==> config.mk <==
export PLATFORM = asap7
export DESIGN_NAME = timer32
export DESIGN_NICKNAME = d
export VERILOG_FILES = /design/src/rtl/timer32.sv
export SDC_FILE = /design/constraint.sdc
export NUM_CORES = 1
export LEC_CHECK = 0
export BUFFER_PORTS_ARGS = -buffer_cell BUFx2_ASAP7_75t_R
export CAP_MARGIN = 10
export CORE_MARGIN = 1
export CORE_UTILIZATION = 35
export CORNER = TC
export DETAILED_ROUTE_END_ITERATION = 7
export MAX_ROUTING_LAYER = M5
export PLACE_DENSITY_LB_ADDON = 0.3
export SYNTH_ARGS = -nofsm -noshare
export SYNTH_HDL_FRONTEND = slang
export SYNTH_SLANG_ARGS = --single-unit
==> constraint.sdc <==
# times in ps, capacitances in fF
create_clock -name PCLK -period 605 [get_ports PCLK]
set_input_delay 60.5 -clock PCLK [delete_from_list [all_inputs] [get_ports PCLK]]
set_output_delay 60.5 -clock PCLK [all_outputs]
set_load 10 [all_outputs]
==> src/rtl/timer32.sv <==
// timer32 : prescaled up-counter timer core.
//
// A prescaler divides PCLK by PRE+1 to produce a one-cycle tick. On each tick
// the count TMR increments, or wraps to 0 when it has reached TMRCMP. A wrap
// sets the sticky flag TMROV. A rising edge on TMROVCLR clears TMROV.
//
// Ports:
//   PCLK      in   clock
//   PRESETn   in   asynchronous active-low reset
//   TMREN     in   timer enable (level); low stops and clears TMR and prescaler
//   PRE       in   prescale terminal value, tick period = PRE+1 cycles
//   TMRCMP    in   compare/reload terminal value for TMR
//   TMROVCLR  in   overflow clear request, acts on its 0->1 edge only
//   TMR       out  current count (registered)
//   TMROV     out  sticky overflow/match flag (registered)
//
// There is no handshake. PRE and TMRCMP are not shadowed and are compared
// live, so a change takes effect at the next comparison.
module timer32 #(
   parameter int WIDTH = 32
) (
   input  logic             PCLK,
   input  logic             PRESETn,
   input  logic             TMREN,
   input  logic [WIDTH-1:0] PRE,
   input  logic [WIDTH-1:0] TMRCMP,
   input  logic             TMROVCLR,
   output logic [WIDTH-1:0] TMR,
   output logic             TMROV
);

   localparam logic [WIDTH-1:0] ONE = {{(WIDTH-1){1'b0}}, 1'b1};

   logic [WIDTH-1:0] pre_cnt;
   logic             clr_q;
   logic             tick;
   logic             ovf_set;
   logic             clr_pulse;

   // >= instead of ==: when PRE is lowered below the running prescale count,
   // the prescaler ends on the next edge and does not wrap through 2^WIDTH.
   assign tick      = TMREN & (pre_cnt >= PRE);
   // The same reasoning applies to TMRCMP. A lowered compare value wraps TMR
   // on the next tick.
   assign ovf_set   = tick & (TMR >= TMRCMP);
   assign clr_pulse = TMROVCLR & ~clr_q;

   // Prescaler
   always_ff @(posedge PCLK or negedge PRESETn) begin
      if (!PRESETn) begin
         pre_cnt <= '0;
      end else if (!TMREN || tick) begin
         pre_cnt <= '0;
      end else begin
         pre_cnt <= pre_cnt + ONE;
      end
   end

   // Counter. Disabling clears the count and leaves TMROV alone.
   always_ff @(posedge PCLK or negedge PRESETn) begin
      if (!PRESETn) begin
         TMR <= '0;
      end else if (!TMREN) begin
         TMR <= '0;
      end else if (ovf_set) begin
         TMR <= '0;
      end else if (tick) begin
         TMR <= TMR + ONE;
      end
   end

   // Sticky flag. A set wins over a simultaneous clear so that no event is
   // lost. A TMROVCLR held high produces no further pulses, so it cannot
   // block later sets.
   always_ff @(posedge PCLK or negedge PRESETn) begin
      if (!PRESETn) begin
         clr_q <= 1'b0;
         TMROV <= 1'b0;
      end else begin
         clr_q <= TMROVCLR;
         if (ovf_set) begin
            TMROV <= 1'b1;
         end else if (clr_pulse) begin
            TMROV <= 1'b0;
         end
      end
   end

endmodule

==> asap7_excerpts/config.mk <==
# From asap7/config.mk (excerpt)
# The design's config.mk overrides what is set with ?=.
export DONT_USE_CELLS          = *x1p*_ASAP7* *xp*_ASAP7*
export DONT_USE_CELLS          += SDF* ICG*
export MIN_ROUTING_LAYER       ?= M2
export MIN_CLK_ROUTING_LAYER   ?= M4
export MAX_ROUTING_LAYER       ?= M7
==> asap7_excerpts/tech.lef <==
# From asap7/lef/asap7_tech_1x_201209.lef (excerpt)
LAYER M2
  TYPE ROUTING ;
  DIRECTION HORIZONTAL ;
  WIDTH 0.018 ;
  PITCH 0.045 0.036 ;
END M2
LAYER M3
  TYPE ROUTING ;
  DIRECTION VERTICAL ;
  PITCH 0.036 ;
  WIDTH 0.018 ;
END M3
LAYER M4
  TYPE ROUTING ;
  DIRECTION HORIZONTAL ;
  PITCH 0.048 ;
  WIDTH 0.024 ;
END M4
LAYER M5
  TYPE ROUTING ;
  DIRECTION VERTICAL ;
  PITCH 0.048 ;
  WIDTH 0.024 ;
END M5
LAYER M6
  TYPE ROUTING ;
  DIRECTION HORIZONTAL ;
  PITCH 0.064 ;
  WIDTH 0.032 ;
END M6
LAYER M7
  TYPE ROUTING ;
  DIRECTION VERTICAL ;
  PITCH 0.064 ;
  WIDTH 0.032 ;
  TYPE ROUTING ;
  DIRECTION VERTICAL ;
END M7
# From asap7/lef/asap7sc7p5t_28_R_1x_220121a.lef (excerpt)
SITE asap7sc7p5t
  CLASS CORE ;
  SIZE 0.054 BY 0.270 ;
END asap7sc7p5t
==> asap7_excerpts/setRC.tcl <==
# From asap7/setRC.tcl (excerpt)
# Resistance in kohm and capacitance in fF, per um of wire. Final timing uses extracted values instead.
set_layer_rc -layer M2 -resistance 4.62311E-02 -capacitance 1.84542E-01
set_layer_rc -layer M3 -resistance 3.63251E-02 -capacitance 1.53955E-01
set_layer_rc -layer M4 -resistance 2.03083E-02 -capacitance 1.89434E-01
set_layer_rc -layer M5 -resistance 1.93005E-02 -capacitance 1.71593E-01
set_layer_rc -layer M6 -resistance 1.18619E-02 -capacitance 1.76146E-01
set_layer_rc -layer M7 -resistance 1.25311E-02 -capacitance 1.47030E-01
set_wire_rc -signal -resistance 3.23151E-02 -capacitance 1.73323E-01
set_wire_rc -clock -resistance 5.13971E-02 -capacitance 1.44549E-01
==> asap7_excerpts/cells.lib <==
/* An excerpt, not the whole library; the values are those that the flow read. It holds, for a
   selection of cell families, the type with the most total area after synthesis (run 1). Some cells
   of the worst setup path after layout (run 1) are included. Delay tables are given for some arcs
   of that path, cut to the rows and columns near its slews and loads. Of an arc's conditions, only
   those that set its delay on the path are kept. The other tables are samples, cut to their first
   index points. All files have the units and conditions of the first. Everything else is left out.
   */
/* asap7/lib/NLDM/asap7sc7p5t_AO_RVT_TT_nldm_211120.lib.gz */
library (asap7sc7p5t_AO_RVT_TT_nldm_211120) {
  delay_model : table_lookup;
  capacitive_load_unit (1,ff);
  leakage_power_unit : "1pW";
  time_unit : "1ps";
  voltage_unit : "1V";
  nom_temperature : 25;
  nom_voltage : 0.7;
  operating_conditions (PVT_0P7V_25C) {
    process : 1;
    temperature : 25;
    voltage : 0.7;
  }
  lu_table_template (delay_template_7x7_x1) {
    variable_1 : input_net_transition;
    variable_2 : total_output_net_capacitance;
  }
  cell (AO21x1_ASAP7_75t_R) {
    area : 0.08748;
    leakage_power () {
      value : 121.333;
    }
    pin (Y) {
      direction : output;
      function : "(A1 * A2) + (B)";
      timing () {
        related_pin : "B";
        timing_sense : positive_unate;
        timing_type : combinational;
        when : "(!A1 * A2)";
        cell_fall (delay_template_7x7_x1) {
          index_1 ("10, 20");
          index_2 ("0.72, 1.44");
          values ( \
            "22.0584, 25.1099", \
            "24.6174, 27.6486" \
          );
        }
      }
    }
    pin (A1) {
      direction : input;
      capacitance : 0.556025;
    }
    pin (A2) {
      direction : input;
      capacitance : 0.57002;
    }
    pin (B) {
      direction : input;
      capacitance : 0.570737;
    }
  }
  cell (AO32x1_ASAP7_75t_R) {
    area : 0.11664;
    pin (Y) {
      direction : output;
      function : "(A1 * A2 * A3) + (B1 * B2)";
      timing () {
        related_pin : "B2";
        timing_sense : positive_unate;
        timing_type : combinational;
        when : "(A1 * A2 * !A3 * B1)";
        cell_fall (delay_template_7x7_x1) {
          index_1 ("5, 10");
          index_2 ("0.72, 1.44");
          values ( \
            "28.6414, 32.1138", \
            "30.1156, 33.5554" \
          );
        }
      }
    }
    pin (A1) {
      direction : input;
      capacitance : 0.502399;
    }
    pin (A2) {
      direction : input;
      capacitance : 0.416872;
    }
    pin (A3) {
      direction : input;
      capacitance : 0.465327;
    }
    pin (B1) {
      direction : input;
      capacitance : 0.443051;
    }
    pin (B2) {
      direction : input;
      capacitance : 0.401133;
    }
  }
}
/* asap7/lib/NLDM/asap7sc7p5t_SEQ_RVT_TT_nldm_220123.lib */
library (asap7sc7p5t_SEQ_RVT_TT_nldm_220123) {
  lu_table_template (delay_template_7x7) {
    variable_1 : input_net_transition;
    variable_2 : total_output_net_capacitance;
  }
  power_lut_template (passive_power_template_7x1) {
    variable_1 : input_transition_time;
  }
  cell (DFFASRHQNx1_ASAP7_75t_R) {
    area : 0.37908;
    leakage_power () {
      value : 288.555;
    }
    pin (QN) {
      direction : output;
      function : "IQN";
      timing () {
        related_pin : "CLK";
        timing_sense : non_unate;
        timing_type : rising_edge;
        cell_fall (delay_template_7x7) {
          index_1 ("10, 20, 40");
          index_2 ("2.88, 5.76, 11.52");
          values ( \
            "68.9454, 82.3745, 103.994", \
            "72.3062, 85.7377, 107.359", \
            "77.9739, 91.4094, 113.046" \
          );
        }
      }
    }
    pin (CLK) {
      direction : input;
      capacitance : 0.462899;
      internal_power () {
        when : "(!D * !RESETN * !SETN * !QN)";
        rise_power (passive_power_template_7x1) {
          index_1 ("5, 10, 20");
          values ( \
            "0.267014, 0.264108, 0.259228" \
          );
        }
      }
    }
    pin (D) {
      direction : input;
      capacitance : 0.561679;
    }
    pin (RESETN) {
      direction : input;
      capacitance : 0.73979;
    }
    pin (SETN) {
      direction : input;
      capacitance : 1.07945;
    }
    ff (IQN,IQNN) {
      clear : "!SETN";
      clocked_on : "CLK";
      next_state : "!D";
      preset : "!RESETN";
    }
  }
}
/* asap7/lib/NLDM/asap7sc7p5t_SIMPLE_RVT_TT_nldm_211120.lib.gz */
library (asap7sc7p5t_SIMPLE_RVT_TT_nldm_211120) {
  lu_table_template (delay_template_7x7_x1) {
    variable_1 : input_net_transition;
    variable_2 : total_output_net_capacitance;
  }
  cell (AND3x1_ASAP7_75t_R) {
    area : 0.08748;
    leakage_power () {
      value : 100.76;
    }
    pin (Y) {
      direction : output;
      function : "(A * B * C)";
      timing () {
        related_pin : "C";
        timing_sense : positive_unate;
        timing_type : combinational;
        cell_fall (delay_template_7x7_x1) {
          index_1 ("10, 20, 40");
          index_2 ("0.72, 1.44");
          values ( \
            "17.0598, 19.7513", \
            "20.4921, 23.1757", \
            "25.9776, 28.7748" \
          );
        }
      }
    }
    pin (A) {
      direction : input;
      capacitance : 0.589755;
    }
    pin (B) {
      direction : input;
      capacitance : 0.553015;
    }
    pin (C) {
      direction : input;
      capacitance : 0.55229;
    }
  }
  cell (OR3x1_ASAP7_75t_R) {
    area : 0.08748;
    leakage_power () {
      value : 98.7865;
    }
    pin (Y) {
      direction : output;
      function : "(A) + (B) + (C)";
    }
    pin (A) {
      direction : input;
      capacitance : 0.591509;
    }
    pin (B) {
      direction : input;
      capacitance : 0.553062;
    }
    pin (C) {
      direction : input;
      capacitance : 0.553348;
    }
  }
  cell (OR4x1_ASAP7_75t_R) {
    area : 0.10206;
    pin (Y) {
      direction : output;
      function : "(A) + (B) + (C) + (D)";
      timing () {
        related_pin : "D";
        timing_sense : positive_unate;
        timing_type : combinational;
        cell_fall (delay_template_7x7_x1) {
          index_1 ("20, 40, 80");
          index_2 ("1.44, 2.88, 5.76");
          values ( \
            "43.6281, 50.2253, 61.2706", \
            "47.0284, 53.5922, 64.6341", \
            "52.0525, 58.8766, 70.0989" \
          );
        }
      }
    }
    pin (A) {
      direction : input;
      capacitance : 0.596175;
    }
    pin (B) {
      direction : input;
      capacitance : 0.551855;
    }
    pin (C) {
      direction : input;
      capacitance : 0.547777;
    }
    pin (D) {
      direction : input;
      capacitance : 0.567232;
    }
  }
  cell (OR5x1_ASAP7_75t_R) {
    area : 0.11664;
    pin (Y) {
      direction : output;
      function : "(A) + (B) + (C) + (D) + (E)";
      timing () {
        related_pin : "D";
        timing_sense : positive_unate;
        timing_type : combinational;
        cell_fall (delay_template_7x7_x1) {
          index_1 ("40, 80, 160");
          index_2 ("1.44, 2.88, 5.76, 11.52");
          values ( \
            "55.9351, 63.1926, 75.0521, 95.6129", \
            "61.5112, 68.937, 80.9289, 101.544", \
            "69.4907, 77.1637, 89.4684, 110.467" \
          );
        }
      }
      timing () {
        related_pin : "E";
        timing_sense : positive_unate;
        timing_type : combinational;
        cell_fall (delay_template_7x7_x1) {
          index_1 ("20, 40");
          index_2 ("2.88, 5.76");
          values ( \
            "60.2208, 72.0801", \
            "63.4548, 75.3126" \
          );
        }
      }
    }
    pin (A) {
      direction : input;
      capacitance : 0.516661;
    }
    pin (B) {
      direction : input;
      capacitance : 0.469667;
    }
    pin (C) {
      direction : input;
      capacitance : 0.468006;
    }
    pin (D) {
      direction : input;
      capacitance : 0.468636;
    }
    pin (E) {
      direction : input;
      capacitance : 0.505944;
    }
  }
  cell (XNOR2x2_ASAP7_75t_R) {
    area : 0.16038;
    leakage_power () {
      value : 236.537;
    }
    pin (Y) {
      direction : output;
      function : "(A * B) + (!A * !B)";
    }
    pin (A) {
      direction : input;
      capacitance : 0.972655;
    }
    pin (B) {
      direction : input;
      capacitance : 0.940348;
    }
  }
}
## Word level (Yosys, flattened, before mapping)

Index checks and enable logic that the tools add are counted.

| word-level totals | value |
|---|---|
| logic and storage cells | 22 |
| output and inout port bits | 33 |
| register bits | 66 |

| cells by class | value |
|---|---|
| bitwise gates (word level) | 4 |
| add/subtract/negate cells | 2 |
| muxes and demuxes | 6 |
| reduce and logical (&&, ||, !) cells | 3 |
| eq/ne operators | 1 |
| order comparisons | 2 |

Operators with widths:

| cell | count |
|---|---|
| $mux 32 | 4 |
| $add 32x1->32 const B | 2 |
| $ge 32x32->1 | 2 |
| $and 1x1->1 | 3 |
| $ne 3x1->1 const B | 1 |
| $mux 1 | 2 |
| $reduce_bool 2->1 | 1 |
| $logic_not 1->1 | 1 |
| $logic_or 1x1->1 | 1 |
| $not 1->1 | 1 |

## Longest topological paths before layout

Gate-level depths: netlist (run 1).

| depth | value |
|---|---|
| depth after elaboration | 5 |
| gate-level depth with buffers | 10 |
| mapped depth without buffers | 8 |

## Worst setup path after synthesis (run 1)

Ideal clock, no wire load.

| timing | value |
|---|---|
| kind | reg-to-reg |
| start | register TMR[0] |
| end | register TMR[30] |
| period minus slack after synthesis | 461.6 ps |
| slack | 143.4 ps |
| stages on the path, launching flop included | 10 |
| library setup time | 8.6 ps |
| arrival time | 453.0 ps |
| buffers on the path | 1 |
| cells stage by stage | DFFASRHQNx1 > OR4x1 > OR5x1 > OR5x1 > BUFx3 > OR5x1 > OR4x1 > AND3x1 > AO32x1 > AO21x1 |

| between the ends | value |
|---|---|
| longest elaborated chain between the ends | 4 |

Ends and longest elaborated chain:

| item | line | RTL |
|---|---|---|
| start: declaration | 28 | `output logic [WIDTH-1:0] TMR,` |
| start signal: assignment | 68 | `TMR <= TMR + ONE;` |
| $add 32x1->32 / $ge 32x32->1 (equally long branches) | 68, 45 |  |
| $mux 32 / $and 1x1->1 (equally long branches) | 67, 45 |  |
| $mux 32 | 65 | `end else if (ovf_set) begin` |
| $mux 32 | 63 | `end else if (!TMREN) begin` |

Several ways; a longest one is shown, not always the timed one. The select of a mux whose other input is x is not followed.
A chain may end at the register's enable or synchronous reset.

## Worst setup path after layout (run 1)

Same ends and word-level chain as after synthesis.

## Use of the excerpt's cells after synthesis (run 1)

Cells by type:

| cell | count | area (µm²) |
|---|---|---|
| DFFASRHQNx1 | 66 | 25.019 |
| XNOR2x2 | 33 | 5.293 |
| AND3x1 | 44 | 3.849 |
| AO21x1 | 41 | 3.587 |
| OR3x1 | 40 | 3.499 |
| OR4x1 | 20 | 2.041 |
| OR5x1 | 14 | 1.633 |
| AO32x1 | 13 | 1.516 |
| other types (29) | 271 | 26.069 |
| total | 542 | 72.506 |

## Slew, load and delay along the final worst setup path (run 1)

Loads are pin plus wire capacitance. Wire resistance can move a delay away from a plain table lookup.

| start of the path | value |
|---|---|
| kind | reg-to-reg |
| clock arrival at the launching flip-flop | 60.7 ps |

Arcs:

| cell | arc | edge in and out | wire delay to the input (ps) | slew at the input (ps) | fanout | output load (fF) | arc delay (ps) | arrival at the output (ps) |
|---|---|---|---|---|---|---|---|---|
| DFFASRHQNx1 | CLK->QN | rise->fall | 0.0 | 20.3 | 7 | 4.31 | 78.9 | 139.6 |
| OR4x1 | D->Y | fall->fall | 0.4 | 49.5 | 5 | 3.24 | 56.0 | 196.0 |
| OR5x1 | E->Y | fall->fall | 0.4 | 32.6 | 6 | 4.83 | 70.0 | 266.4 |
| OR5x1 | D->Y | fall->fall | 0.5 | 47.4 | 9 | 7.01 | 80.1 | 347.0 |
| OR5x1 | D->Y | fall->fall | 1.1 | 61.9 | 4 | 3.62 | 69.2 | 417.3 |
| OR4x1 | D->Y | fall->fall | 0.5 | 38.4 | 5 | 3.59 | 55.8 | 473.6 |
| AND3x1 | C->Y | fall->fall | 0.5 | 35.4 | 1 | 0.49 | 23.8 | 497.9 |
| AO32x1 | B2->Y | fall->fall | 0.0 | 9.1 | 1 | 0.61 | 29.3 | 527.2 |
| AO21x1 | B->Y | fall->fall | 0.0 | 12.2 | 1 | 0.68 | 22.4 | 549.7 |

| end of the path | value |
|---|---|
| arrival time | 549.7 ps |
| required time | 660.5 ps |
| slack | 110.8 ps |

==> reports/results.ini, run 1 <==
[timing]
holdWs_ps=18.3
fin_crit_sh_pct=81.7
hold_violations=0
max_freq_mhz=2020
slew_headroom_pct=32.0
rsz0062_at_grt=false
setup_viol=0
max_slew.worst_pin.slew_ps=218
fin_skew_ps=4.89
period_needed_ps=494
finalSetupTns_ps=0
maxSlewViolCount=0

[synth]
seq_area_frac_synth_pct=34.5
syn_area_per_cell_um2=0.134
yosysTopAreaCell=DFFASRHQNx1
synthDistinctLibCells=37
yosys_warnings=1
synth_area_um2=72.5
ys_ff_latch=66
yosysTopAreaCellShare_pct=34.5
synthTopCellsByArea=DFFASRHQNx1, XNOR2x2, AND3x1
syn-instance-count=542

[route]
vias_per_cell=7.25
first_pass_iters=4
postRouteAntennaNets=0
num_vias=5883
drt_drc_violations_left=0
detail_route.wirelength_um=1680
avgRoutedWirePerCell_um=2.07
first_iter_violations=187

[clock_network]
cts_tree=built
cts_setup_buffers=0
cts.path.max_buffers=2
cts_hold_buf=1
cts_resized=0
cts.sinks=66
cts_made_buffers=9
cts.clk_slew.worst_paths_ps=20
clock-root-buffer=BUFx4
clock_latency_ps=63
ctsHtreeMaxLevel=3

[worst_setup_path]
startpoint_type=register
crit_type=register to register
worst_ep_arrival_time_ps=550
cp_data_required_time_ps=661
cp_max_fo=9
critPathCaptureType=register

[placed_design]
hpwlAfterDp_um=1280
io_buffers=100
gp_congestion=0.669

[global_routing]
gr-usage-all-layers_pct=9.91
grt_max_degree=67
grt-ovfl-total=0
grt_pass1_wl_um=2660
grt_pass1_vias=5631

[power]
switching_share_pct=32.6
cellPowerDensity_nw_per_um2=2330
p_clk_share_pct=45.9
comb_power_share_pct=18.1
power_frac_seq_pct=36.0
p_switching_uw=65.6
leakagePower_uw=0.0663
peakVddDrop_v=0.000994
intPower_uw=136

[finish]
drive_gt1_share_pct=38.2
final_cell_mix=BUFx2, DFFASRHQNx1, TIEHIx1, INVx1, AND3x1
antennaDiodeCount=0
final_nets=769
layout_commonest_cell=BUFx2
syn2layout_area_growth_pct=18.9

[status]
outcome=completed

[floorplanning]
core_area_um2=206
die_h_um=16.4
rows=53
die_area_um2=269
io_pins=101
start_util_pct=35.3
die_w_um=16.4

[min_path]
hold_class=input port to register

[flow_run]
maxCapViolCount=0

==> state kept, by name, indices dropped and copies added, names as in the netlist <==
signal,flops
TMR,32
TMROV,1
pre_cnt,32
clr_q,1
==> critical path: stages (launching register included) <==
cell and delay, ps:
DFFASRHQNx1 79, OR4x1 56, OR5x1 70, OR5x1 80
OR5x1 69, OR4x1 56, AND3x1 24, AO32x1 29
AO21x1 22
==> final timing paths <==
path / startpoint / end / slack, ps / cells after the start
worst max-delay path: TMR[0] / TMR[30] / 111 / 8
worst min-delay path: TMROVCLR / clr_q / 18 / 2
worst max register to register: TMR[0] / TMR[30] / 111 / 8
worst min register to register: TMROV / TMROV / 68 / 2
max in group asynchronous: PRESETn / TMR[31] / 508 / 2
min in group asynchronous: PRESETn / pre_cnt[2] / 40 / 2
==> stage by stage <==
step / worst slack [ps] / total power [uW] / cells / utilization [%] / instance area (um2)
6_report: 111 / 201 / 812 / 41.9 / 86.2
5_1_grt: 94.7 / 209 / 812 / 41.9 / 86.2
4_1_cts: 112 / 203 / 812 / 41.9 / 86.2
3_5_place_dp: 116 / 111 / 795 / 41.1 / 84.4
3_3_place_gp: 122 / 110 / 795 / 41.1 / 84.4
2_1_floorplan: 143 / 95.9 / 607 / - / 75.3
==> kinds of logic after synthesis <==
logic type                 Yosys count  share of synthesized area [%]
AOI/OAI and AO/OA                  129                           20.9
xor gates and xnor gates            41                           9.07
adders and majority gates            9                           1.63
buffers and inverters               68                           4.93
DFF                                 66                           34.5
other                                1                         0.0603
and+or+nand+nor                    228                           28.9
==> power by group through the flow <==
stage | registers, uW | logic [uW] | clock network, uW
after floorplan | 74.3 | 21.6 | 0
after global placement | 74.7 | 35.3 | 0
after detailed placement | 74.7 | 36.0 | 0
after CTS | 72.5 | 36.2 | 94.3
after global routing | 72.5 | 38.2 | 98.4
final | 72.4 | 36.4 | 92.4
==> final cells by class <==
| class | count | area, um2 |
|---|---|---|
| fillers | 1042 | 119 |
| clock buffers | 15 | 1.62 |
| clock inverters | 1 | 0.0729 |
| repair buffers | 103 | 7.54 |
| well taps | 106 | 3.09 |
| inverters | 48 | 2.10 |
| multi-input cells | 407 | 43.9 |
| tie cells | 66 | 2.89 |
| flip-flops and latches | 66 | 25.0 |
==> cells in the mapped netlist (all sizes together) <==
cell and n:
AND4 6, NOR3 1, AND3 44, AO211 2, OR4 20, OAI21 14
INV 48, AO32 13, OA211 11, OR2 29, OA222 2, BUF 20
OR5 14, NAND2 24, NAND3 1, AO221 3, AOI221 1, AO31 1
AOI211 2, AND2 26, AO222 1, OA22 15, OA21 13, XNOR2 33
NOR2 20, XOR2 8, AO21 41, OA31 1, OAI22 3, OR3 40
TIEHI 1, AO22 3, AOI21 3, AND5 3, MAJ 9, DFFASRHQN 66
==> per-layer routing <==
metal	vias to the layer above	wire, um	global-route usage (%)
M6	0	0	-
M7	-	0	-
M3	324	847	16.1
M2	3275	614	16.5
M1	2220	-	-
M5	0	55	2.05
M4	64	163	2.36
No activity file was read; power rests on OpenSTA's default activity.
==> inputs of run 2 (changes only) <==
--- a/config.mk
+++ b/config.mk
@@ -5,6 +5,7 @@
 export SDC_FILE = /design/constraint.sdc
 export NUM_CORES = 1
 export LEC_CHECK = 0
+export ABC_AREA = 1
 export BUFFER_PORTS_ARGS = -buffer_cell BUFx2_ASAP7_75t_R
 export CAP_MARGIN = 10
 export CORE_MARGIN = 1
==> constraint.sdc (replaced) <==
# times in ps, capacitances in fF
create_clock -name PCLK -period 490 [get_ports PCLK]
set_input_delay 49 -clock PCLK [delete_from_list [all_inputs] [get_ports PCLK]]
set_output_delay 49 -clock PCLK [all_outputs]
set_load 10 [all_outputs]
==> run 2 against run 1 <==
Compared with the run above: worst hold slack better by 1.7 ps; setup slack worse by 15 ps; fmax is 25% higher; clock skew is 0.31 ps lower; global-route usage is 1.4 points lower; cell count is 12% higher; wire length is 4.8% lower; sequential share of layout area is 3.5 points lower; register-to-register slack worse by 15 ps.
==> reports/results.ini, run 2 <==
[finish]
multi_input_area_um2=52.8  ; +20%
largestRegisters=TMR: 32 flops, pre_cnt: 32 flops
final_core_util_pct=40.9  ; -1.1 points
layout_commonest_cell=BUFx2
final_cell_mix=BUFx2, INVx1, NOR2x1
syn2layout_area_growth_pct=14.7
ff_latch_area_um2=25.0  ; unchanged
design_area_um2=98.2  ; +14%
drive_gt1_share_pct=33.2  ; -5.1 points
final_nets=856  ; +11%
antennaDiodeCount=0  ; unchanged
n_fill_cell=1286  ; +23%

[clock_network]
cts.path.max_buffers=2  ; unchanged
cts_tree=built
ctsHtreeMaxLevel=3  ; unchanged
clock_latency_ps=64  ; about the same
clock-root-buffer=BUFx4
cts_made_buffers=9  ; unchanged
cts_setup_buffers=0  ; unchanged
cts.sinks=66  ; unchanged
cts.clk_slew.worst_paths_ps=22  ; about the same

[route]
drt_drc_violations_left=0  ; unchanged
vias_per_cell=6.17  ; -15%
num_vias=5596  ; -4.9%
first_pass_iters=4  ; unchanged
first_iter_violations=94  ; -50%
detail_route.wirelength_um=1600  ; -4.8%
avgRoutedWirePerCell_um=1.76  ; -15%
postRouteAntennaNets=0  ; unchanged

[timing]
max_freq_mhz=2530  ; +25%
rsz0062_at_grt=false
slew_headroom_pct=20.1  ; -12 points
finalSetupTns_ps=0  ; unchanged
period_needed_ps=395  ; -99.6 ps
maxSlewViolCount=0  ; unchanged
fin_crit_sh_pct=80.5  ; -1.2 points
setup_slack_ps=95.4  ; -15.4 ps
max_slew.worst_pin.slew_ps=256  ; +38.1 ps
setup_viol=0  ; unchanged
holdWs_ps=20.0  ; +1.68 ps
hold_violations=0  ; unchanged
fin_skew_ps=4.58  ; -0.311 ps

[global_routing]
grt_max_degree=54  ; -19%
grt-ovfl-total=0  ; unchanged
gr-usage-all-layers_pct=8.46  ; -1.4 points
grt_pass1_vias=5522  ; -1.9%
grt_pass1_wl_um=2580  ; -3.0%

[power]
cellPowerDensity_nw_per_um2=2690  ; +15%
peakVddDrop_v=0.00127  ; +28%
leakagePower_uw=0.0741  ; +12%

[floorplanning]
core_area_um2=240  ; +17%
rows=57  ; +7.5%
die_w_um=17.6  ; +7.6%
io_pins=101  ; unchanged
start_util_pct=35.6  ; +0.37 points
die_h_um=17.6  ; +7.6%
die_area_um2=311  ; +16%

[synth]
synth_fa_ha_area_share_pct=2.76  ; +1.1 points
ys_ff_latch=66  ; unchanged
synth_compound_area_share_pct=18.1  ; -2.8 points
syn_area_per_cell_um2=0.135  ; +0.63%
syn-instance-count=636  ; +17%
yosys_warnings=1  ; unchanged
synthDistinctLibCells=40  ; +8.1%
async_flop_share_pct=100  ; unchanged
yosysTopAreaCellShare_pct=29.2  ; -5.3 points
synth_comb_area_leader=simple AND/OR/NAND/NOR gates
synth.most_common_cell=INVx1
synth_area_um2=85.6  ; +18%
yosys.area_share.xor_xnor_pct=13.1  ; +4.1 points
seq_area_frac_synth_pct=29.2  ; -5.3 points
synthSimpleGateAreaFrac_pct=27.7  ; -1.3 points
synthTopCellsByArea=DFFASRHQNx1, XOR2x2, NOR2x1
yosysTopAreaCell=DFFASRHQNx1
synth_commonest_cells=INVx1, NOR2x1, DFFASRHQNx1, NAND2x1, XOR2x2
ys.flop_type=DFFASRHQNx1

[min_path]
hold_class=input port to register

[worst_setup_path]
worst_ep_arrival_time_ps=448  ; -101 ps
startpoint_type=register
cp_max_fo=31  ; +22
critPathCaptureType=register
cp_data_required_time_ps=544  ; -117 ps
crit_type=register to register

[status]
outcome=completed

[placed_design]
dpl-instance-area_um2=96.1  ; +14%
gp_congestion=0.600  ; -10%
dp_slack_ps=99.3  ; -17.1 ps
io_buffers=100  ; unchanged
hpwlAfterDp_um=1260  ; -1.2%

[flow_run]
maxCapViolCount=0  ; unchanged

-- run 2: report_power, final --
group	switching, uW	internal, uW
Sequential	0.895	87.3
Clock	57.9	71.1
Combinational	27.7	19.4
-- run 2: logic make-up (layout without fill, tap and decap cells) --
kind of cell	after synthesis	count (layout)
fa+ha+maj	18	18
other cells	1	66
xor+xnor	70	70
buf+inv	129	221
simple gates	226	226
compound gates	126	126
flops	66	66
-- run 2: per-layer routing --
layer	track usage (%)	vias up	routed length, um
M7	-	-	0
M6	-	0	0
M5	2.29	0	73
M4	1.58	67	93
M3	12.4	208	736
M2	15.7	3059	697
M1	-	2262	-
-- run 2: path summary, 6_finish.rpt --
check | startpoint | end | cells past startpoint | slack [ps]
setup / recovery | pre_cnt[26] | TMR[2] | 10 | 95
hold / removal | TMROVCLR | clr_q | 3 | 20
setup reg to reg | pre_cnt[26] | TMR[2] | 10 | 95
hold reg to reg | pre_cnt[25] | pre_cnt[25] | 1 | 64
max in group asynchronous | PRESETn | pre_cnt[24] | 2 | 338
min in group asynchronous | PRESETn | pre_cnt[1] | 1 | 28
-- run 2: repair_timing --
item                                   4_1_cts  5_1_grt
endpoints found under the hold margin        1        1
resized for setup                            0        0
hold buffers                                 1        1
-- run 2: cell type report --
| type | count | share of cell area, % |
|---|---|---|
| tap | 114 | 3.39 |
| clock buffer | 16 | 1.96 |
| tie | 66 | 2.94 |
| inverter | 99 | 4.47 |
| sequential | 66 | 25.5 |
| multi-input combinational | 440 | 53.8 |
| timing repair buffer | 106 | 7.99 |
-- run 2: stage by stage --
stage	cells	power, uW
after floorplan	701	120
after global placement	889	138
after detailed placement	889	138
after CTS	906	267
after global routing	907	275
final	907	264
-- run 2: critical path: stages (launching register included) --
cell and delay, ps:
DFFASRHQNx1 88, XNOR2x1 35, NOR2x2 17, INVx2 12, NOR2x2 12, NAND2x2 15
INVx1 12, AOI21x1 22, AOI21x1 30, NAND2x2 91, OAI22x1 33
